$ cat src/rtl/reg_tx_pkg.sv
// Shared types and field layout for the register-image UART transmitter.
package reg_tx_pkg;

  typedef enum logic [2:0] {
    ST_IDLE,
    ST_START,
    ST_DATA,
    ST_STOP,
    ST_SKIP,
    ST_DONE
  } state_e;

  localparam int BANK_BIT    = 7;
  localparam int ADDR_MSB    = 6;
  localparam int ADDR_LSB    = 4;
  localparam int DATA_MSB    = 3;
  localparam int NUM_NIBBLES = 16;

  // Wire byte: bank in bit7, address in bits6:4, data nibble in bits3:0.
  function automatic logic [7:0] pack_byte(input logic [3:0] idx, input logic [3:0] nib);
    logic [7:0] b;
    b                    = '0;
    b[BANK_BIT]          = idx[3];
    b[ADDR_MSB:ADDR_LSB] = idx[2:0];
    b[DATA_MSB:0]        = nib;
    return b;
  endfunction

endpackage

$ cat src/rtl/uart_tx_byte.sv
// 8N1 byte serializer: baud counter plus LSB-first shift register.
// byte_ready_o is also high in the last stop-bit cycle so a new byte can
// follow with no idle gap.
module uart_tx_byte
  import reg_tx_pkg::*;
#(
  parameter int unsigned BAUD_DIV = 1250
) (
  input  logic       clk_i,
  input  logic       rst_ni,
  input  logic       byte_valid_i,
  input  logic [7:0] byte_i,
  output logic       byte_ready_o,
  output logic       byte_done_o,
  output logic       tx_o
);

  localparam logic [15:0] RELOAD = 16'(BAUD_DIV - 1);

  state_e      phase_q, phase_d;
  logic [15:0] cnt_q, cnt_d;
  logic [2:0]  bit_q, bit_d;
  logic [7:0]  sh_q, sh_d;
  logic        tx_q, tx_d;
  logic        tick;

  assign tick         = (cnt_q == '0);
  assign byte_done_o  = (phase_q == ST_STOP) && tick;
  assign byte_ready_o = (phase_q == ST_IDLE) || byte_done_o;
  assign tx_o         = tx_q;

  // Next-state: count each bit down, advance start -> data -> stop, load on handshake.
  always_comb begin
    phase_d = phase_q;
    cnt_d   = cnt_q;
    bit_d   = bit_q;
    sh_d    = sh_q;
    tx_d    = tx_q;
    if (phase_q != ST_IDLE) cnt_d = tick ? RELOAD : cnt_q - 16'd1;
    case (phase_q)
      ST_START: if (tick) begin
        phase_d = ST_DATA;
        tx_d    = sh_q[0];
        bit_d   = '0;
      end
      ST_DATA: if (tick) begin
        if (bit_q == 3'd7) begin
          phase_d = ST_STOP;
          tx_d    = 1'b1;
        end else begin
          bit_d = bit_q + 3'd1;
          sh_d  = {1'b0, sh_q[7:1]};
          tx_d  = sh_q[1];
        end
      end
      ST_STOP: if (tick) begin
        phase_d = ST_IDLE;
        cnt_d   = '0;
      end
      default: ;
    endcase
    if (byte_valid_i && byte_ready_o) begin
      phase_d = ST_START;
      cnt_d   = RELOAD;
      sh_d    = byte_i;
      bit_d   = '0;
      tx_d    = 1'b0;
    end
  end

  // Serializer state; line idles high and snaps high on reset.
  always_ff @(posedge clk_i or negedge rst_ni) begin
    if (!rst_ni) begin
      phase_q <= ST_IDLE;
      cnt_q   <= '0;
      bit_q   <= '0;
      sh_q    <= '0;
      tx_q    <= 1'b1;
    end else begin
      phase_q <= phase_d;
      cnt_q   <= cnt_d;
      bit_q   <= bit_d;
      sh_q    <= sh_d;
      tx_q    <= tx_d;
    end
  end

endmodule

$ cat src/rtl/register_uart_tx.sv
// Register-image UART transmitter: snapshots 16 nibbles and streams them as
// {bank, addr, nibble} bytes back-to-back over 8N1.
// Optional REG_TX_DELTA_EN: only nibbles that changed since last sent go out;
// each skipped nibble costs one cycle in ST_SKIP.
// At this level ST_START means "a frame is in flight"; the bit-level
// START/DATA/STOP sequencing lives in uart_tx_byte.
module register_uart_tx
  import reg_tx_pkg::*;
#(
  parameter int unsigned BAUD_DIV = 1250
) (
  input  logic        clk,
  input  logic        rst_n,
  input  logic [63:0] reg_data,
  input  logic        dump_req,
  output logic        tx,
  output logic        busy,
  output logic        done
);

  state_e      state_q, state_d;
  logic [3:0]  idx_q, idx_d;
  logic [63:0] shadow_q, shadow_d;
  logic        pending_q, pending_d;

  logic        eng_ready, eng_done, load, accept, cand_need;
  logic [3:0]  nxt_idx, cand_idx, cand_val;

  // A new dump starts from IDLE on request, or straight out of DONE when one is queued.
  assign accept   = eng_ready &&
                    (((state_q == ST_IDLE) && dump_req) ||
                     ((state_q == ST_DONE) && (pending_q || dump_req)));
  assign nxt_idx  = idx_q + 4'd1;
  // Candidate nibble for the next load: nibble 0 of live data on accept, else next shadow nibble.
  assign cand_idx = accept ? 4'd0 : nxt_idx;
  assign cand_val = accept ? reg_data[3:0] : shadow_q[4*nxt_idx +: 4];

`ifdef REG_TX_DELTA_EN
  logic [63:0] last_q, last_d;
  logic [15:0] mask_q, mask_d;

  assign cand_need = !mask_q[cand_idx] || (last_q[4*cand_idx +: 4] != cand_val);

  // Record every nibble as it is handed to the serializer.
  always_comb begin
    last_d = last_q;
    mask_d = mask_q;
    if (load) begin
      last_d[4*cand_idx +: 4] = cand_val;
      mask_d[cand_idx]        = 1'b1;
    end
  end

  // Last-sent image and valid mask.
  always_ff @(posedge clk or negedge rst_n) begin
    if (!rst_n) begin
      last_q <= '0;
      mask_q <= '0;
    end else begin
      last_q <= last_d;
      mask_q <= mask_d;
    end
  end
`else
  assign cand_need = 1'b1;
`endif

  // Dump sequencer: accept, walk nibbles 0..15 sending or skipping, pulse done.
  always_comb begin
    state_d  = state_q;
    idx_d    = idx_q;
    shadow_d = shadow_q;
    load     = 1'b0;
    case (state_q)
      ST_IDLE, ST_DONE: begin
        if (accept) begin
          shadow_d = reg_data;
          idx_d    = '0;
          load     = cand_need;
          state_d  = cand_need ? ST_START : ST_SKIP;
        end else begin
          state_d = ST_IDLE;
        end
      end
      ST_START, ST_SKIP: begin
        if ((state_q == ST_SKIP) || eng_done) begin
          if (idx_q == 4'(NUM_NIBBLES - 1)) begin
            state_d = ST_DONE;
          end else begin
            idx_d   = nxt_idx;
            load    = cand_need;
            state_d = cand_need ? ST_START : ST_SKIP;
          end
        end
      end
      default: state_d = ST_IDLE;
    endcase
  end

  // One queued request at most; any request seen while not idle lands here.
  always_comb begin
    pending_d = pending_q;
    if (accept)                             pending_d = 1'b0;
    else if (dump_req && state_q != ST_IDLE) pending_d = 1'b1;
  end

  // Sequencer registers.
  always_ff @(posedge clk or negedge rst_n) begin
    if (!rst_n) begin
      state_q   <= ST_IDLE;
      idx_q     <= '0;
      shadow_q  <= '0;
      pending_q <= 1'b0;
    end else begin
      state_q   <= state_d;
      idx_q     <= idx_d;
      shadow_q  <= shadow_d;
      pending_q <= pending_d;
    end
  end

  uart_tx_byte #(.BAUD_DIV(BAUD_DIV)) u_byte (
    .clk_i        (clk),
    .rst_ni       (rst_n),
    .byte_valid_i (load),
    .byte_i       (pack_byte(cand_idx, cand_val)),
    .byte_ready_o (eng_ready),
    .byte_done_o  (eng_done),
    .tx_o         (tx)
  );

  assign busy = (state_q != ST_IDLE) && (state_q != ST_DONE);
  assign done = (state_q == ST_DONE);

endmodule

$ cat config.mk
export PLATFORM = asap7
export DESIGN_NAME = register_uart_tx
export DESIGN_NICKNAME = d
export VERILOG_FILES = /design/src/rtl/reg_tx_pkg.sv /design/src/rtl/uart_tx_byte.sv /design/src/rtl/register_uart_tx.sv
export SDC_FILE = /design/constraint.sdc
export NUM_CORES = 1
export LEC_CHECK = 0
export BUFFER_PORTS_ARGS = -buffer_cell BUFx2_ASAP7_75t_R
export CAP_MARGIN = 20
export CORE_MARGIN = 1.2
export CORE_UTILIZATION = 30
export CORNER = BC
export CTS_BUF_LIST = BUFx16f_ASAP7_75t_R
export DETAILED_ROUTE_END_ITERATION = 8
export GPL_ROUTABILITY_DRIVEN = 0
export HOLD_SLACK_MARGIN = 6.0
export MAX_ROUTING_LAYER = M5
export SLEW_MARGIN = 10
export SYNTH_ARGS = -nofsm -noshare
export SYNTH_HDL_FRONTEND = slang
export SYNTH_SLANG_ARGS = --single-unit
$ cat constraint.sdc
# times in ps, capacitances in fF
create_clock -name clk -period 430 [get_ports clk]
set_clock_uncertainty 20 [all_clocks]
set_input_delay 0 -clock clk [delete_from_list [all_inputs] [get_ports clk]]
set_output_delay 0 -clock clk [all_outputs]
set_load 1 [all_outputs]
$ cat asap7_excerpts/config.mk
# From asap7/config.mk (excerpt)
# A value set with ?= is a default, which the design's own settings replace.
export DONT_USE_CELLS          = *x1p*_ASAP7* *xp*_ASAP7*
export DONT_USE_CELLS          += SDF* ICG*
export PLACE_DENSITY ?= 0.60
export MIN_ROUTING_LAYER       ?= M2
export MIN_CLK_ROUTING_LAYER   ?= M4
export MAX_ROUTING_LAYER       ?= M7
$ cat asap7_excerpts/tech.lef
# From asap7/lef/asap7_tech_1x_201209.lef (excerpt)
LAYER M1
  TYPE ROUTING ;
  DIRECTION VERTICAL ;
  PITCH 0.036 ;
  WIDTH 0.018 ;
END M1
LAYER M2
  TYPE ROUTING ;
  DIRECTION HORIZONTAL ;
  WIDTH 0.018 ;
  PITCH 0.045 0.036 ;
END M2
LAYER M3
  TYPE ROUTING ;
  DIRECTION VERTICAL ;
  PITCH 0.036 ;
  WIDTH 0.018 ;
END M3
LAYER M4
  TYPE ROUTING ;
  DIRECTION HORIZONTAL ;
  PITCH 0.048 ;
  WIDTH 0.024 ;
END M4
LAYER M5
  TYPE ROUTING ;
  DIRECTION VERTICAL ;
  PITCH 0.048 ;
  WIDTH 0.024 ;
END M5
LAYER M6
  TYPE ROUTING ;
  DIRECTION HORIZONTAL ;
  PITCH 0.064 ;
  WIDTH 0.032 ;
END M6
LAYER M7
  TYPE ROUTING ;
  DIRECTION VERTICAL ;
  PITCH 0.064 ;
  WIDTH 0.032 ;
  TYPE ROUTING ;
  DIRECTION VERTICAL ;
END M7
# From asap7/lef/asap7sc7p5t_28_R_1x_220121a.lef (excerpt)
SITE asap7sc7p5t
  CLASS CORE ;
  SIZE 0.054 BY 0.270 ;
END asap7sc7p5t
$ cat asap7_excerpts/setRC.tcl
# From asap7/setRC.tcl (excerpt)
# kohm/um and fF/um, for estimates until the routed wires are extracted.
set_layer_rc -layer M2 -resistance 4.62311E-02 -capacitance 1.84542E-01
set_layer_rc -layer M3 -resistance 3.63251E-02 -capacitance 1.53955E-01
set_layer_rc -layer M4 -resistance 2.03083E-02 -capacitance 1.89434E-01
set_layer_rc -layer M5 -resistance 1.93005E-02 -capacitance 1.71593E-01
set_layer_rc -layer M6 -resistance 1.18619E-02 -capacitance 1.76146E-01
set_layer_rc -layer M7 -resistance 1.25311E-02 -capacitance 1.47030E-01
set_wire_rc -signal -resistance 3.23151E-02 -capacitance 1.73323E-01
set_wire_rc -clock -resistance 5.13971E-02 -capacitance 1.44549E-01
$ cat asap7_excerpts/cells.lib
/* An excerpt, not the whole library; the values are those that the flow read. Cells: for some kinds
   of gate, the type with the most instances after synthesis of run 1. It also covers part of the
   worst setup path after layout of run 1. Delay tables are given for some arcs of that path, cut to
   the rows and columns near its slews and loads. Of an arc's conditions, only those that set its
   delay on the path are kept. The other tables are samples, cut to their first index points. All
   files have the units and conditions of the first. Everything else is left out. */
/* asap7/lib/NLDM/asap7sc7p5t_AO_RVT_FF_nldm_211120.lib.gz */
library (asap7sc7p5t_AO_RVT_FF_nldm_211120) {
  delay_model : table_lookup;
  capacitive_load_unit (1,ff);
  leakage_power_unit : "1pW";
  time_unit : "1ps";
  voltage_unit : "1V";
  input_threshold_pct_fall : 50;
  input_threshold_pct_rise : 50;
  nom_temperature : 0;
  nom_voltage : 0.77;
  output_threshold_pct_fall : 50;
  output_threshold_pct_rise : 50;
  slew_lower_threshold_pct_fall : 10;
  slew_lower_threshold_pct_rise : 10;
  slew_upper_threshold_pct_fall : 90;
  slew_upper_threshold_pct_rise : 90;
  operating_conditions (PVT_0P77V_0C) {
    process : 1;
    temperature : 0;
    voltage : 0.77;
  }
  lu_table_template (delay_template_7x7_x1) {
    variable_1 : input_net_transition;
    variable_2 : total_output_net_capacitance;
  }
  cell (AO21x1_ASAP7_75t_R) {
    area : 0.08748;
    leakage_power () {
      value : 82.0151;
    }
    pin (Y) {
      direction : output;
      function : "(A1 * A2) + (B)";
      timing () {
        related_pin : "B";
        timing_sense : positive_unate;
        timing_type : combinational;
        when : "(!A1 * A2)";
        cell_rise (delay_template_7x7_x1) {
          index_1 ("5, 10, 20");
          index_2 ("0.72, 1.44, 2.88");
          values ( \
            "10.343, 12.4777, 16.3956", \
            "11.8318, 13.9384, 17.8686", \
            "13.9533, 16.1035, 20.0729" \
          );
        }
      }
    }
    pin (A1) {
      direction : input;
      capacitance : 0.620008;
    }
    pin (A2) {
      direction : input;
      capacitance : 0.634173;
    }
    pin (B) {
      direction : input;
      capacitance : 0.634463;
    }
  }
}
/* asap7/lib/NLDM/asap7sc7p5t_INVBUF_RVT_FF_nldm_220122.lib.gz */
library (asap7sc7p5t_INVBUF_RVT_FF_nldm_211120) {
  lu_table_template (delay_template_7x7_x1) {
    variable_1 : input_net_transition;
    variable_2 : total_output_net_capacitance;
  }
  cell (BUFx6f_ASAP7_75t_R) {
    area : 0.1458;
    pin (Y) {
      direction : output;
      function : "A";
      timing () {
        related_pin : "A";
        timing_sense : positive_unate;
        timing_type : combinational;
        cell_fall (delay_template_7x7_x1) {
          index_1 ("80, 160, 320");
          index_2 ("23.04, 46.08, 92.16");
          values ( \
            "37.1106, 46.4456, 64.7215", \
            "46.4533, 55.8543, 74.0139", \
            "60.1279, 69.7688, 87.9994" \
          );
        }
      }
    }
    pin (A) {
      direction : input;
      capacitance : 1.33316;
    }
  }
  cell (INVx1_ASAP7_75t_R) {
    area : 0.04374;
    leakage_power () {
      value : 32.6162;
    }
    pin (Y) {
      direction : output;
      function : "!A";
    }
    pin (A) {
      direction : input;
      capacitance : 0.683716;
    }
  }
}
/* asap7/lib/NLDM/asap7sc7p5t_OA_RVT_FF_nldm_211120.lib.gz */
library (asap7sc7p5t_OA_RVT_FF_nldm_211120) {
  lu_table_template (delay_template_7x7_x1) {
    variable_1 : input_net_transition;
    variable_2 : total_output_net_capacitance;
  }
  cell (OA211x2_ASAP7_75t_R) {
    area : 0.11664;
    pin (Y) {
      direction : output;
      function : "(A1 * B * C) + (A2 * B * C)";
      timing () {
        related_pin : "B";
        timing_sense : positive_unate;
        timing_type : combinational;
        when : "(A1 * A2 * C)";
        cell_fall (delay_template_7x7_x1) {
          index_1 ("20, 40, 80");
          index_2 ("2.88, 5.76");
          values ( \
            "33.1619, 37.7473", \
            "40.0897, 44.6696", \
            "51.7503, 56.5542" \
          );
        }
      }
    }
    pin (A1) {
      direction : input;
      capacitance : 0.541166;
    }
    pin (A2) {
      direction : input;
      capacitance : 0.570419;
    }
    pin (B) {
      direction : input;
      capacitance : 0.437017;
    }
    pin (C) {
      direction : input;
      capacitance : 0.447261;
    }
  }
}
/* asap7/lib/NLDM/asap7sc7p5t_SIMPLE_RVT_FF_nldm_211120.lib.gz */
library (asap7sc7p5t_SIMPLE_RVT_FF_nldm_250407) {
  lu_table_template (delay_template_7x7) {
    variable_1 : input_net_transition;
    variable_2 : total_output_net_capacitance;
  }
  cell (AND4x1_ASAP7_75t_R) {
    area : 0.10206;
    pin (Y) {
      direction : output;
      function : "(A * B * C * D)";
      timing () {
        related_pin : "A";
        timing_sense : positive_unate;
        timing_type : combinational;
        cell_fall (delay_template_7x7) {
          index_1 ("10, 20, 40");
          index_2 ("5.76, 11.52");
          values ( \
            "24.1612, 37.4919", \
            "26.795, 40.1488", \
            "30.2857, 43.6697" \
          );
        }
      }
    }
    pin (A) {
      direction : input;
      capacitance : 0.65759;
    }
    pin (B) {
      direction : input;
      capacitance : 0.613859;
    }
    pin (C) {
      direction : input;
      capacitance : 0.612111;
    }
    pin (D) {
      direction : input;
      capacitance : 0.630056;
    }
  }
  cell (NOR2x1_ASAP7_75t_R) {
    area : 0.08748;
    pin (Y) {
      direction : output;
      function : "(!A * !B)";
      timing () {
        related_pin : "B";
        timing_sense : negative_unate;
        timing_type : combinational;
        cell_rise (delay_template_7x7) {
          index_1 ("20, 40, 80");
          index_2 ("0.72, 1.44, 2.88");
          values ( \
            "9.11875, 11.9025, 16.3684", \
            "11.4874, 15.1058, 20.9371", \
            "14.5919, 19.3293, 27.0275" \
          );
        }
      }
    }
    pin (A) {
      direction : input;
      capacitance : 1.08944;
    }
    pin (B) {
      direction : input;
      capacitance : 1.10419;
    }
  }
  cell (OR2x2_ASAP7_75t_R) {
    area : 0.08748;
    pin (Y) {
      direction : output;
      function : "(A) + (B)";
      timing () {
        related_pin : "B";
        timing_sense : positive_unate;
        timing_type : combinational;
        cell_fall (delay_template_7x7) {
          index_1 ("20, 40");
          index_2 ("23.04, 46.08");
          values ( \
            "48.1613, 75.0262", \
            "53.0628, 79.912" \
          );
        }
      }
    }
    pin (A) {
      direction : input;
      capacitance : 0.574119;
    }
    pin (B) {
      direction : input;
      capacitance : 0.572042;
    }
  }
}
/* asap7/lib/NLDM/asap7sc7p5t_SEQ_RVT_FF_nldm_220123.lib */
library (asap7sc7p5t_SEQ_RVT_FF_nldm_220123) {
  lu_table_template (delay_template_7x7) {
    variable_1 : input_net_transition;
    variable_2 : total_output_net_capacitance;
  }
  power_lut_template (passive_power_template_7x1) {
    variable_1 : input_transition_time;
  }
  cell (DFFASRHQNx1_ASAP7_75t_R) {
    area : 0.37908;
    leakage_power () {
      value : 190.671;
    }
    pin (QN) {
      direction : output;
      function : "IQN";
      timing () {
        related_pin : "CLK";
        timing_sense : non_unate;
        timing_type : rising_edge;
        cell_fall (delay_template_7x7) {
          index_1 ("5, 10, 20");
          index_2 ("2.88, 5.76, 11.52");
          values ( \
            "46.7566, 56.3899, 71.9257", \
            "48.2945, 57.9249, 73.4601", \
            "51.0991, 60.73, 76.2625" \
          );
        }
      }
    }
    pin (CLK) {
      direction : input;
      capacitance : 0.503152;
      internal_power () {
        when : "(!D * !RESETN * !SETN * !QN)";
        rise_power (passive_power_template_7x1) {
          index_1 ("5, 10");
          values ( \
            "0.3345, 0.32966" \
          );
        }
      }
    }
    pin (D) {
      direction : input;
      capacitance : 0.623429;
    }
    pin (RESETN) {
      direction : input;
      capacitance : 0.802909;
    }
    pin (SETN) {
      direction : input;
      capacitance : 1.16446;
    }
    ff (IQN,IQNN) {
      clear : "!SETN";
      clocked_on : "CLK";
      next_state : "!D";
      preset : "!RESETN";
    }
  }
}
Word level (Yosys, flattened, before mapping)
Cells that the tools add are included.
Word-level totals
  flip-flop bits (word level): 103
  bits of input ports: 67
Cells by class
  add/sub/neg operators: 3
  eq/ne operators: 18
  shifts and indexed selects: 1
  mux-type cells: 40
  reduce and logical (&&, ||, !) cells: 30
Operators with widths (number)
  $mux 16: 5
  $shiftx 64x7->4: 1
  $mux 8: 4
  $mux 3: 10
  $mux 4: 5
  $logic_not 16->1: 1
  $sub 16x1->16 const B: 1
  $pmux 3 s2: 2
  $mux 1: 10
  $eq 3x3->1 const B: 3
  $ne 3x1->1 const B: 3
  $pmux 3 s3: 1
  $reduce_bool 3->1: 3
  $ne 2x2->1 const B: 4
  $pmux 4 s2: 1
  $reduce_and 4->1: 2
  $reduce_bool 2->1: 4
  $logic_and 1x1->1: 7
  $eq 3x1->1 const B: 2
  $eq 3x2->1 const B: 2
  $logic_not 3->1: 2
  $ne 3x3->1 const B: 2
  $reduce_and 3->1: 2
  $reduce_and 5->1: 1
  9 further kinds: 14

Longest topological paths before layout
Gate-level depths: netlist of run 1.
  depth in word-level cells: 9
  depth in mapped cells: 9
  gate-level depth less buffers: 6

Modules after synthesis
A second synthesis of run 1 with hierarchy kept.
Second synthesis, totals
  cells, all modules: 564
  area total of the unflattened synthesis: 81.604 µm²
Modules (own cells, without submodules)
  register_uart_tx: instances 1, cells an instance 399, area an instance 56.220 µm²
  uart_tx_byte: instances 1, cells an instance 165, area an instance 25.384 µm²

Least setup slack after synthesis of run 1
Ideal clock, no wire load.
  path type: flip-flop to flip-flop
  start: reg u_byte.cnt_q[6]
  end: reg u_byte.sh_q[0]
  setup time: 14.6 ps
  data arrival time: 230.0 ps
  data required time: 395.4 ps
  setup slack: 165.3 ps
  stages on the path, launching flop included: 10
  path buffers: 3
  period minus slack after synthesis: 264.7 ps
  cells stage by stage: DFFASRHQNx1 AND5x2 AND4x1 OA211x2 BUFx6f OR2x2 BUFx6f BUFx12f OA31x2 AO21x2
Between the ends
  word-level cells in the longest chain between the ends: 9
  elaborated cells between the ends (all ways): 15
Ends and longest elaborated chain
  start, declared: line uart_tx_byte.sv:21  | logic [15:0] cnt_q, cnt_d;
  start signal, assigned: line uart_tx_byte.sv:81  | cnt_q <= cnt_d;
  $logic_not 16->1 *: line uart_tx_byte.sv:27  | assign tick = (cnt_q == '0);
  $logic_and 1x1->1: line uart_tx_byte.sv:28  | assign byte_done_o = (phase_q == ST_STOP) && tick;
  $logic_or 1x1->1: line uart_tx_byte.sv:29  | assign byte_ready_o = (phase_q == ST_IDLE) || byte_done_o;
  $logic_and 1x1->1: line register_uart_tx.sv:30  | assign accept = eng_ready &&
  $mux 1: line register_uart_tx.sv:76  | if (accept) begin
  $pmux 1 s2: line register_uart_tx.sv:74  | case (state_q)
  $logic_and 1x1->1: line uart_tx_byte.sv:62  | if (byte_valid_i && byte_ready_o) begin
  $ne 2x2->1 (no source line) / $reduce_bool 2->1 (equally long branches)
  $reduce_and 3->1 (no source line)
  end signal, assigned: line uart_tx_byte.sv:77  | sh_q <= '0;
  end signal, assigned: line uart_tx_byte.sv:83  | sh_q <= sh_d;
  end, declared: line uart_tx_byte.sv:23  | logic [7:0] sh_q, sh_d;
Every way passes the cells marked *; elsewhere a longest branch is shown, timed or not.
A chain may end at the register's enable or synchronous reset.

Worst setup path in the final report of run 1
  start: reg u_byte.cnt_q[6]
  end: reg shadow_q[44]
Between the ends
  word-level cells in the longest chain between the ends: 5
Ends and longest elaborated chain
  $logic_not 16->1: line uart_tx_byte.sv:27
  $logic_and 1x1->1: line uart_tx_byte.sv:28
  $logic_or 1x1->1: line uart_tx_byte.sv:29
  $logic_and 1x1->1: line register_uart_tx.sv:30
  $reduce_and 2->1 (no source line)
  end signal, assigned: line register_uart_tx.sv:117  | shadow_q <= shadow_d;
  end, declared: line register_uart_tx.sv:23  | logic [63:0] shadow_q, shadow_d;
No other way between the ends.

The excerpt's cells in the synthesized netlist of run 1
Instances and area
  DFFASRHQNx1: number 101, total area 38.287 µm²
  AO21x1: number 74, total area 6.474 µm²
  INVx1: number 43, total area 1.881 µm²
  NOR2x1: number 41, total area 3.587 µm²
  OA211x2: number 17, total area 1.983 µm²
  OR2x2: number 9, total area 0.787 µm²
  AND4x1: number 7, total area 0.714 µm²
  BUFx6f: number 3, total area 0.437 µm²
  types not in the excerpt (30): number 242, total area 25.865 µm²
  all cells: number 537, total area 80.015 µm²

Cell delays on the worst setup path of the routed design of run 1
Extracted parasitics: loads include the wires, and delays are computed at the effective capacitance, not at the whole load.
Launch
  path type: flip-flop to flip-flop
  clock arrival at the launching flip-flop: 36.9 ps
Arc by arc
  DFFASRHQNx1: pins CLK->QN, transitions rise->fall, input wire delay 0.0 ps, input transition 10.3 ps, output load 5.47 fF, cell delay 56.7 ps
  AND5x2: pins E->Y, transitions fall->fall, input wire delay 0.5 ps, input transition 40.7 ps, output load 3.71 fF, cell delay 35.7 ps
  AND4x1: pins A->Y, transitions fall->fall, input wire delay 0.3 ps, input transition 14.1 ps, output load 9.92 fF, cell delay 34.0 ps
  OA211x2: pins B->Y, transitions fall->fall, input wire delay 1.7 ps, input transition 54.7 ps, output load 5.50 fF, cell delay 48.3 ps
  OR2x2: pins B->Y, transitions fall->fall, input wire delay 0.4 ps, input transition 22.4 ps, output load 32.81 fF, cell delay 55.6 ps
  BUFx6f: pins A->Y, transitions fall->fall, input wire delay 10.4 ps, input transition 98.1 ps, output load 26.41 fF, cell delay 37.5 ps
  NOR2x1: pins B->Y, transitions fall->rise, input wire delay 6.2 ps, input transition 36.1 ps, output load 1.11 fF, cell delay 12.8 ps
  AO21x1: pins B->Y, transitions rise->rise, input wire delay 0.2 ps, input transition 16.4 ps, output load 1.24 fF, cell delay 14.7 ps
  BUFx2: pins A->Y, transitions rise->rise, input wire delay 0.2 ps, input transition 11.4 ps, output load 0.74 fF, cell delay 13.6 ps
At the end point
  data arrival time: 365.9 ps
  data required time: 436.2 ps
  setup slack: 70.3 ps

==> impl_results.md, run 1 <==
- Area delta synth->final: 49.3%
- P per Cell Area: 12500 nW/um2
- Static leakage: 0.0629 uW
- Internal: between 1000 and 1500 uW
- Net Sw Frac: a little under a third
- Ratio of cells with drive above 1 in the final layout: 53.5%
- Drt pass-1 iters: 3
- M4 wire length: 126 um
- Rel. slew slack: 56.2%
- Sw power: 455 uW
- Layout Cells excl Fill: ~1100
- Total track usage: 8.03%
- Fmax: between 2 and 3 GHz
- Die Y: 18.7 um
- Cell Area, Synth: 80.0 um2
- First-pass GRT wire length: approximately 2800 um
- Largest stage delay on the critical path: roughly 57 ps
- Area leader, netlist: DFFASRHQNx1
- CTS tree: built
- Worst-path fanout max: 33
- Power share of the combinational group: around 37%
- Netlist cell types: 38
- Sequential share of the synthesized area: 47.8%
- Slew Limit Fails: 0
- Seq cells post-synth: 101
- Max stage delay cell, worst path: DFFASRHQNx1
- WP data required: 436 ps
- DR WL/cell: around 1.7 um
- H-tree level count: 3
- Critical Path Sink Type: flip-flop
- Highest routed layer: M5
- RSZ-0062 raised after global routing: no
- Vias per Instance: 6.00
- Storage element area: 38.3 um2
- Fill cells: 1250
- Die Area: between 300 and 400 um2
- Root buffer cell: BUFx16f
- Initial DRC Count: ~200
- Crit path arrival time: 366 ps
- Clk network pwr share: 24.9%
- Critical path cell sequence: AND5x2, AND4x1, OA211x2, OR2x2, BUFx6f, NOR2x1, AO21x1, BUFx2
- Max-Cap Viols: 0
- Nets: 1091
- DRC: 0
- DP Area: 91.2 um2
- Final min period: between 300 and 400 ps
- Port bufs: 69
- Ant diodes: 0
- Wire length on M3: 1050 um
- Clock Sinks: 101
- Worst vdd rail ir drop: 4770 uV
- Clock Pin Slew Worst Setup and Hold Paths: 12 ps
- Final instance area: 119 um2
- Post-synth top area share: 47.8%
- Worst hold path type: input pin to flip-flop
- Synthesized instance count: 537
- Total Routed Length: 1980 um
- Multi-input logic area: ~37 um2
- Placed insts: 804
- IO Pins: 70
- Endpoints failing setup: 0
- Vias: 6886
- Final worst path period share: a little over four fifths
- Worst Max-Slew Pin Slew: about 140 ps
- Longest Clk Path Bufs: 2
- Core Area: ~260 um2
- Vias in the first global route: 5729
- Most common cell after layout, fill and taps aside: BUFx2
- Commonest cells after routing, fill and taps aside: BUFx2, DFFASRHQNx1, TIEHIx1
- Syn avg cell area: 0.149 um2
- Total grt overflow: 0
- Crit path kind: flip-flop to flip-flop
- Sequential Power Share: between 30% and 40%
- Final ANT Viol Nets: 0
- Area contributors post-synth: DFFASRHQNx1, AO21x1, OA21x2, AND2x2, NOR2x1
- Worst Setup Start Kind: flip-flop
- Worst-Skew Late Latency: 39 ps
- CTS buffer count: 9
- Overall power: 1490 uW
- Pin count of the biggest net entering global routing: 54
- DIE WIDTH: 18.7 um
- Wl on M2: roughly 750 um
- DP HPWL: 1200 um
- Row cnt: 59
- Status: completed
- Initial core utilization: 30.9%
- Final hold vios: 0
- Setup Total Neg Slack: 0 ps
- Yosys warns: 1
cells by family after synthesis:
logic type	count (synthesis)	synth area share, %
AOI/OAI and AO/OA	184	25.0
xor gates and xnor gates	12	2.41
buffers and inverters	73	5.87
DFF	101	47.8
other	1	0.0547
and+or+nand+nor	166	18.8
sequential cells by signal, summed over array words and instances (netlist names):
| register | count |
|---|---|
| u_byte.bit_q | 3 |
| idx_q | 4 |
| shadow_q | 64 |
| u_byte.phase_q | 2 |
| u_byte.cnt_q | 16 |
| u_byte.sh_q | 8 |
| u_byte.tx_o | 1 |
| state_q | 2 |
| pending_q | 1 |
metrics by stage:
stage / util [%] / hold WS, ps / setup WS, ps
floorplan: - / -45.8 / 165
global placement: 35.2 / -5.27 / 95.4
detailed placement: 35.2 / -5.16 / 93.8
CTS: 41.6 / -46.0 / 80.1
global route: 46.1 / 9.44 / 58.9
finish: 46.1 / 8.82 / 70.3
worst paths after layout:
| kind | from | end | slack [ps] | depth (start not counted) |
|---|---|---|---|---|
| min | reg_data[0] | u_byte.sh_q[0]$_DFFE_PN0P_ | 9 | 6 |
| max in group asynchronous | rst_n | idx_q[1]$_DFFE_PN0P_ | 309 | 6 |
| max | u_byte.cnt_q[6]$_DFF_PN0_ | shadow_q[44]$_DFFE_PN0P_ | 70 | 8 |
| min in group asynchronous | rst_n | u_byte.sh_q[5]$_DFFE_PN0P_ | 11 | 5 |
| max reg2reg | u_byte.cnt_q[6]$_DFF_PN0_ | shadow_q[44]$_DFFE_PN0P_ | 70 | 8 |
| min reg2reg | u_byte.cnt_q[15]$_DFF_PN0_ | u_byte.cnt_q[15]$_DFF_PN0_ | 21 | 1 |
power by group through the flow:
stage	combinational, uW	sequential [uW]	clock [uW]
global placement	406	571	0
floorplan	362	559	0
detailed placement	409	570	0
global route	581	572	385
finish	556	564	371
CTS	511	565	374
layout make-up:
class                      count  area share [%]
clock inverter                 7            1.33
clock buffer                   9            2.42
inverter                      43            1.57
tie                          101            3.70
tap                          118            2.88
timing repair buffer         406            25.1
multi-input combinational    362            31.0
sequential                   101            32.0
synthesized netlist by cell type, drive strengths merged:
cell	number
AND2	41
AO21	78
OA31	4
OR3	9
AND3	18
BUF	30
OR5	2
XNOR2	9
AND5	2
DFFASRHQN	101
OA21	38
AO22	3
OAI22	6
OAI21	7
XOR2	3
TIEHI	1
NOR2	41
OA222	2
INV	43
OR4	2
OA211	17
AND4	7
NAND2	34
OR2	9
AOI211	6
AOI21	9
AO221	5
OA22	1
NOR3	1
AOI22	1
AO32	7
layer usage:
| metal | GRT usage [%] | vias up |
|---|---|---|
| M3 | 13.1 | 306 |
| M4 | 1.58 | 44 |
| M1 | - | 2723 |
| M6 | - | 0 |
| M2 | 14.0 | 3813 |
| M5 | 1.31 | 0 |
| M7 | - | - |
critical path: cells and delay by family, from the launching register on:
| kind | cells | cell delay (ps) |
|---|---|---|
| AOI/OAI and AO/OA | 2 | 63 |
| buffers and inverters | 2 | 51 |
| and+or+nand+nor | 4 | 138 |
| DFF | 1 | 57 |
timing repair:
action	CTS	global route
hold buffers	165	162
setup buffers	0	0
resized for setup	0	0
hold endpoints to repair	123	121
Note: power is estimated with default switching activity, not from simulation.
==> run 2: changes to the inputs <==
==> constraint.sdc (replaced) <==
# times in ps, capacitances in fF
create_clock -name clk -period 380 [get_ports clk]
set_clock_uncertainty 20 [all_clocks]
set_input_delay 0 -clock clk [delete_from_list [all_inputs] [get_ports clk]]
set_output_delay 0 -clock clk [all_outputs]
set_load 1 [all_outputs]
==> run 2 against run 1 <==
Combinational power rose by 13%. Register-to-register slack worse by 49 ps. Clock power up 11%. Final cell count down 0.17%. Maximum frequency rose by 0.30%.
==> impl_results.md, run 2 (synthesis gave the netlist of run 1 again) <==
- Status: completed (unchanged)
- Drt pass-1 iters: 4 (was 3)
- RR Startpoint: u_byte.cnt_q[6]$_DFF_PN0_ (unchanged)
- CP Launch Point: u_byte.cnt_q[6]$_DFF_PN0_ (unchanged)
- CTS tree: built (unchanged)
- Wl on M2: 733 um (was 746 um)
- Commonest cells after routing, fill and taps aside: BUFx2, DFFASRHQNx1, TIEHIx1 (unchanged)
- Most common cell after layout, fill and taps aside: BUFx2 (unchanged)
- Worst-Skew Late Latency: 42 ps (was 39 ps)
- DIE WIDTH: 18.7 um (unchanged)
- Ant diodes: 0 (unchanged)
- Wire length on M3: 1020 um (was 1050 um)
- Area delta synth->final: 48.5% (was 49.3%)
- Initial DRC Count: 165 (was 204)
- Static leakage: 0.0626 uW (was 0.0629 uW)
- CTS buffer count: 9 (unchanged)
- Fill cells: 1252 (was 1250)
- Worst-path fanout max: 55 (was 33)
- Final min period: 359 ps (was 360 ps)
- Worst hold path type: input pin to async pin (was input pin to flip-flop)
- Vias: 6854 (was 6886)
- P per Cell Area: 14100 nW/um2 (was 12500 nW/um2)
- Max-Cap Viols: 0 (unchanged)
- Crit path arrival time: 362 ps (was 366 ps)
- Row cnt: 59 (unchanged)
- Port bufs: 69 (unchanged)
- Longest Clk Path Bufs: 2 (unchanged)
- Worst Setup Start Kind: flip-flop (unchanged)
- M4 wire length: 134 um (was 126 um)
- Total grt overflow: 0 (unchanged)
- Dpl ws: 58.6 ps (was 93.8 ps)
- Final ANT Viol Nets: 0 (unchanged)
- Core Area: 259 um2 (unchanged)
- Die Area: 351 um2 (unchanged)
- Final worst path period share: 94.4% (was 83.7%)
- Clock Pin Slew Worst Setup and Hold Paths: 10 ps (was 12 ps)
- Vias per Instance: 5.99 (was 6.00)
- Final hold vios: 0 (unchanged)
- DR WL/cell: 1.70 um (was 1.72 um)
- Endpoints failing setup: 0 (unchanged)
- Post-CTS Setup Inserts: 0 (unchanged)
- Setup Total Neg Slack: 0 ps (unchanged)
- Total track usage: 8.07% (was 8.03%)
- DRC: 0 (unchanged)
- Root buffer cell: BUFx16f (unchanged)
- Total Routed Length: 1950 um (was 1980 um)
- Rel. slew slack: 51.2% (was 56.2%)
- RSZ-0062 raised after global routing: no (unchanged)
- Fmax: 2.79 GHz (was 2.78 GHz)
- Pin count of the biggest net entering global routing: 76 (was 54)
- IO Pins: 70 (unchanged)
- Leading registers by flop count: shadow_q (64), u_byte.cnt_q (16), u_byte.sh_q (8) (unchanged)
- Slew Limit Fails: 0 (unchanged)
- Crit path kind: flip-flop to flip-flop (unchanged)
- Overall power: 1670 uW (was 1490 uW)
- DP HPWL: 1200 um (about the same)
- Ratio of cells with drive above 1 in the final layout: 53.6% (was 53.5%)
- Nets: 1089 (was 1091)
- WP data required: 383 ps (was 436 ps)
- Largest reg by FF count: shadow_q (unchanged)
- First-pass GRT wire length: 2820 um (was 2800 um)
- Clock Sinks: 101 (unchanged)
- Worst Setup Slack, final: 21.4 ps (was 70.3 ps)
- Worst Max-Slew Pin Slew: 156 ps (was 140 ps)
- Initial core utilization: 30.9% (unchanged)
- Worst vdd rail ir drop: 4730 uV (was 4770 uV)
- Vias in the first global route: 5805 (was 5729)
- Max FFs per register: 64 (unchanged)
- Die Y: 18.7 um (unchanged)
- Critical Path Sink Type: flip-flop (unchanged)
- H-tree level count: 3 (unchanged)
[run 2: cell type report]
| class | instances | area, um2 | share of cell area, % |
|---|---|---|---|
| clock inverters | 7 | 1.12 | 0.945 |
| repair buffers | 404 | 29.8 | 25.1 |
| flip-flops and latches | 101 | 38.3 | 32.2 |
| multi-input cells | 362 | 37.0 | 31.1 |
| well taps | 118 | 3.44 | 2.90 |
| tie cells | 101 | 4.42 | 3.72 |
| inverters | 43 | 1.88 | 1.58 |
| clock buffers | 9 | 2.89 | 2.43 |
[run 2: report_power, final]
part           switching, uW  leakage [uW]  internal [uW]
clock                    181       0.00348            229
combinational            223        0.0477            404
sequential               101        0.0114            536
total                    505        0.0626           1170
[run 2: final timing paths]
kind	cells after the start	end	slack, ps
max reg2reg	9	shadow_q[0]$_DFFE_PN0P_	21
max	9	shadow_q[0]$_DFFE_PN0P_	21
min	6	u_byte.bit_q[2]$_DFFE_PN0P_	6
min reg2reg	1	u_byte.cnt_q[15]$_DFF_PN0_	21
min in group clk	7	shadow_q[29]$_DFFE_PN0P_	10
max in group asynchronous	6	u_byte.tx_o$_DFFE_PN1P_	294
[run 2: what timing repair did]
item	4_1_cts	5_1_grt
resized for setup	0	0
hold buffers	165	161
hold endpoints to repair	102	98
[run 2: per-stage QoR]
| stage | cell area [um2] | utilization (%) | hold WS (ps) | std cells |
|---|---|---|---|---|
| floorplan | 84.4 | - | -45.8 | 637 |
| global placement | 91.1 | 35.2 | -5.26 | 803 |
| detailed placement | 91.1 | 35.2 | -5.08 | 803 |
| CTS | 107 | 41.4 | -46.2 | 984 |
| global route | 119 | 45.9 | 7.86 | 1145 |
| finish | 119 | 45.9 | 5.66 | 1145 |
[run 2: worst max-delay path, cell delays in order (launching register included)]
cell and delay, ps:
DFFASRHQNx1 56, AND5x2 35, AND4x1 35, NAND2x2 31
AO21x1 20, BUFx6f 20, OR2x2 32, BUFx2 15
OA21x2 15, BUFx2 13
[run 2: routing by layer]
| layer | track usage [%] | vias up | part of all wire [%] |
|---|---|---|---|
| M7 | - | - | 0 |
| M6 | - | 0 | 0 |
| M5 | 1.87 | 0 | 3.2 |
| M4 | 1.31 | 52 | 6.9 |
| M3 | 12.9 | 313 | 52 |
| M2 | 14.0 | 3770 | 38 |
| M1 | - | 2719 | - |
==> run 3: changes to the inputs <==
--- a/config.mk
+++ b/config.mk
@@ -7,6 +7,7 @@
 export LEC_CHECK = 0
 export BUFFER_PORTS_ARGS = -buffer_cell BUFx2_ASAP7_75t_R
 export CAP_MARGIN = 20
+export CORE_ASPECT_RATIO = 2
 export CORE_MARGIN = 1.2
 export CORE_UTILIZATION = 30
 export CORNER = BC
==> constraint.sdc (replaced) <==
# times in ps, capacitances in fF
create_clock -name clk -period 460 [get_ports clk]
set_clock_uncertainty 20 [all_clocks]
set_input_delay 0 -clock clk [delete_from_list [all_inputs] [get_ports clk]]
set_output_delay 0 -clock clk [all_outputs]
set_load 1 [all_outputs]
==> run 3 against run 2 <==
Sequential power is 17% lower. Hold slack worse by 3.2 ps. Non-clock buffer count is 4 lower. Worst setup slack better by 81 ps. Core utilization is 0.27 points lower. Combinational power is 18% lower. Global-route usage is 0.44 points higher. Final cell count is 3.8% higher. Critical path type unchanged. Largest cell class unchanged. Highest routed layer unchanged.
==> impl_results.md, run 3 (synthesis gave the netlist of run 1 again) <==
- CTS tree: built (unchanged)
- Worst-Skew Late Latency: 41 ps (was 42 ps)
- Fmax: 2.80 GHz (was 2.79 GHz)
- Root buffer cell: BUFx16f (unchanged)
- DR WL/cell: 1.71 um (was 1.70 um)
- Die Area: 356 um2 (was 351 um2)
- Initial core utilization: 30.7% (was 30.9%)
- Overall power: 1360 uW (was 1670 uW)
- Largest stage delay on the critical path: 56 ps (about the same)
- Leading registers by flop count: shadow_q (64), u_byte.cnt_q (16), u_byte.sh_q (8) (unchanged)
- Critical path cell sequence: AND5x2, AND4x1, OA211x2, OR2x2, BUFx3, NOR2x1, AO21x1, BUFx2 (was AND5x2, AND4x1, NAND2x2, AO21x1, BUFx6f, OR2x2, BUFx2, OA21x2, BUFx2)
- Layout Cells excl Fill: 1189 (was 1145)
- Critical Path Sink Type: flip-flop (unchanged)
- Vias per Instance: 5.71 (was 5.99)
- Most common cell after layout, fill and taps aside: BUFx2 (unchanged)
- Fill cells: 1248 (was 1252)
- Worst hold path type: input pin to async pin (unchanged)
- Total grt overflow: 0 (unchanged)
- Total Routed Length: 2030 um (was 1950 um)
- Longest Clk Path Bufs: 2 (unchanged)
- Drt pass-1 iters: 4 (unchanged)
- Max-Cap Viols: 0 (unchanged)
- Die Y: 25.5 um (was 18.7 um)
- Max FFs per register: 64 (unchanged)
- Worst Max-Slew Pin Slew: 149 ps (was 156 ps)
- Commonest cells after routing, fill and taps aside: BUFx2, DFFASRHQNx1, TIEHIx1 (unchanged)
- Status: completed (unchanged)
- CP bufs+invs: 2 (was 3)
- Final min period: 358 ps (was 359 ps)
- Nets: 1085 (was 1089)
- Crit path arrival time: 363 ps (was 362 ps)
- Final hold vios: 0 (unchanged)
- Initial DRC Count: 126 (was 165)
- Static leakage: 0.0616 uW (was 0.0626 uW)
- Ratio of cells with drive above 1 in the final layout: 53.0% (was 53.6%)
- Core Area: 261 um2 (was 259 um2)
- DP HPWL: 1320 um (was 1200 um)
- Vias in the first global route: 5904 (was 5805)
- Area delta synth->final: 48.7% (was 48.5%)
- Cell family with most CP delay: simple AND/OR/NAND/NOR gates (unchanged)
- Ant diodes: 0 (unchanged)
- Total track usage: 8.51% (was 8.07%)
- WP data required: 466 ps (was 383 ps)
- P per Cell Area: 11400 nW/um2 (was 14100 nW/um2)
- Worst Setup Start Kind: flip-flop (unchanged)
- Final worst path period share: 77.8% (was 94.4%)
- Placed insts: 851 (was 803)
- Clock Sinks: 101 (unchanged)
- Crit path kind: flip-flop to flip-flop (unchanged)
- R2R Setup Slk: 102 ps (was 21 ps)
- IO Pins: 70 (unchanged)
- Largest reg by FF count: shadow_q (unchanged)
- Final ANT Viol Nets: 0 (unchanged)
- Pin count of the biggest net entering global routing: 59 (was 76)
- Min Hold Slack: 2.49 ps (was 5.66 ps)
- Endpoints failing setup: 0 (unchanged)
- H-tree level count: 3 (unchanged)
- Clock Pin Slew Worst Setup and Hold Paths: 10 ps (about the same)
- Port bufs: 69 (unchanged)
- Max stage delay cell, worst path: DFFASRHQNx1 (unchanged)
- Worst vdd rail ir drop: 3390 uV (was 4730 uV)
- Row cnt: 84 (was 59)
- RSZ-0062 raised after global routing: no (unchanged)
- Rel. slew slack: 53.5% (was 51.2%)
- CTS buffer count: 9 (unchanged)
- Vias: 6789 (was 6854)
- DIE WIDTH: 13.9 um (was 18.7 um)
- Slew Limit Fails: 0 (unchanged)
- DRC: 0 (unchanged)
- Setup Total Neg Slack: 0 ps (unchanged)
- Worst-path fanout max: 32 (was 55)
- First-pass GRT wire length: 2920 um (was 2820 um)
==> run 3: power breakdown <==
group	switching [uW]	internal, uW	leakage [uW]
Clock	128	181	0.00308
Combinational	185	332	0.0471
Sequential	86.8	444	0.0114
Total	400	956	0.0616
==> run 3: tightest hold or removal path: stages <==
cell	delay, ps
BUFx2	10
BUFx2	11
BUFx2	11
BUFx2	47
==> run 3: repair_timing <==
action / CTS / global route
setup buffers: 0 / 0
gates resized for setup: 0 / 0
hold endpoints to repair: 127 / 126
endpoints found under the setup margin: 0 / 0
hold buffers: 174 / 150
==> run 3: area by class of cell <==
cell class | instances | area, um2 | share of cell area [%]
clock buffer | 9 | 2.89 | 2.43
multi-input combinational | 362 | 37.0 | 31.1
inverter | 43 | 1.88 | 1.58
sequential | 101 | 38.3 | 32.2
tie | 101 | 4.42 | 3.71
timing repair buffer | 400 | 29.4 | 24.7
clock inverter | 5 | 0.277 | 0.233
tap | 168 | 4.90 | 4.12
==> run 3: worst paths after layout <==
check / startpoint / end / cells past startpoint
worst min-delay path: rst_n / u_byte.cnt_q[11]$_DFF_PN0_ / 4
worst min register to register: u_byte.cnt_q[15]$_DFF_PN0_ / u_byte.cnt_q[15]$_DFF_PN0_ / 1
worst max-delay path: u_byte.cnt_q[6]$_DFF_PN0_ / shadow_q[54]$_DFFE_PN0P_ / 8
min in group clk: reg_data[0] / shadow_q[0]$_DFFE_PN0P_ / 6
max in group asynchronous: rst_n / shadow_q[49]$_DFFE_PN0P_ / 5
worst max register to register: u_byte.cnt_q[6]$_DFF_PN0_ / shadow_q[54]$_DFFE_PN0P_ / 8
==> run 3: metal layers <==
metal	vias up	part of all wire (%)	wire, um	GRT usage (%)
M1	2709	-	-	-
M7	-	0	0	-
M3	291	58	1190	15.5
M5	0	3.2	64	2.25
M4	57	5.1	103	1.29
M2	3732	33	673	12.3
M6	0	0	0	-
==> run 3: per-stage QoR <==
stage          area, um2  setup WS (ps)  util [%]
2_1_floorplan       84.4            195         -
3_3_place_gp        92.2            126      35.4
3_5_place_dp        92.2            123      35.4
4_1_cts              108            107      41.4
5_1_grt              119           93.9      45.6
6_report             119            102      45.6
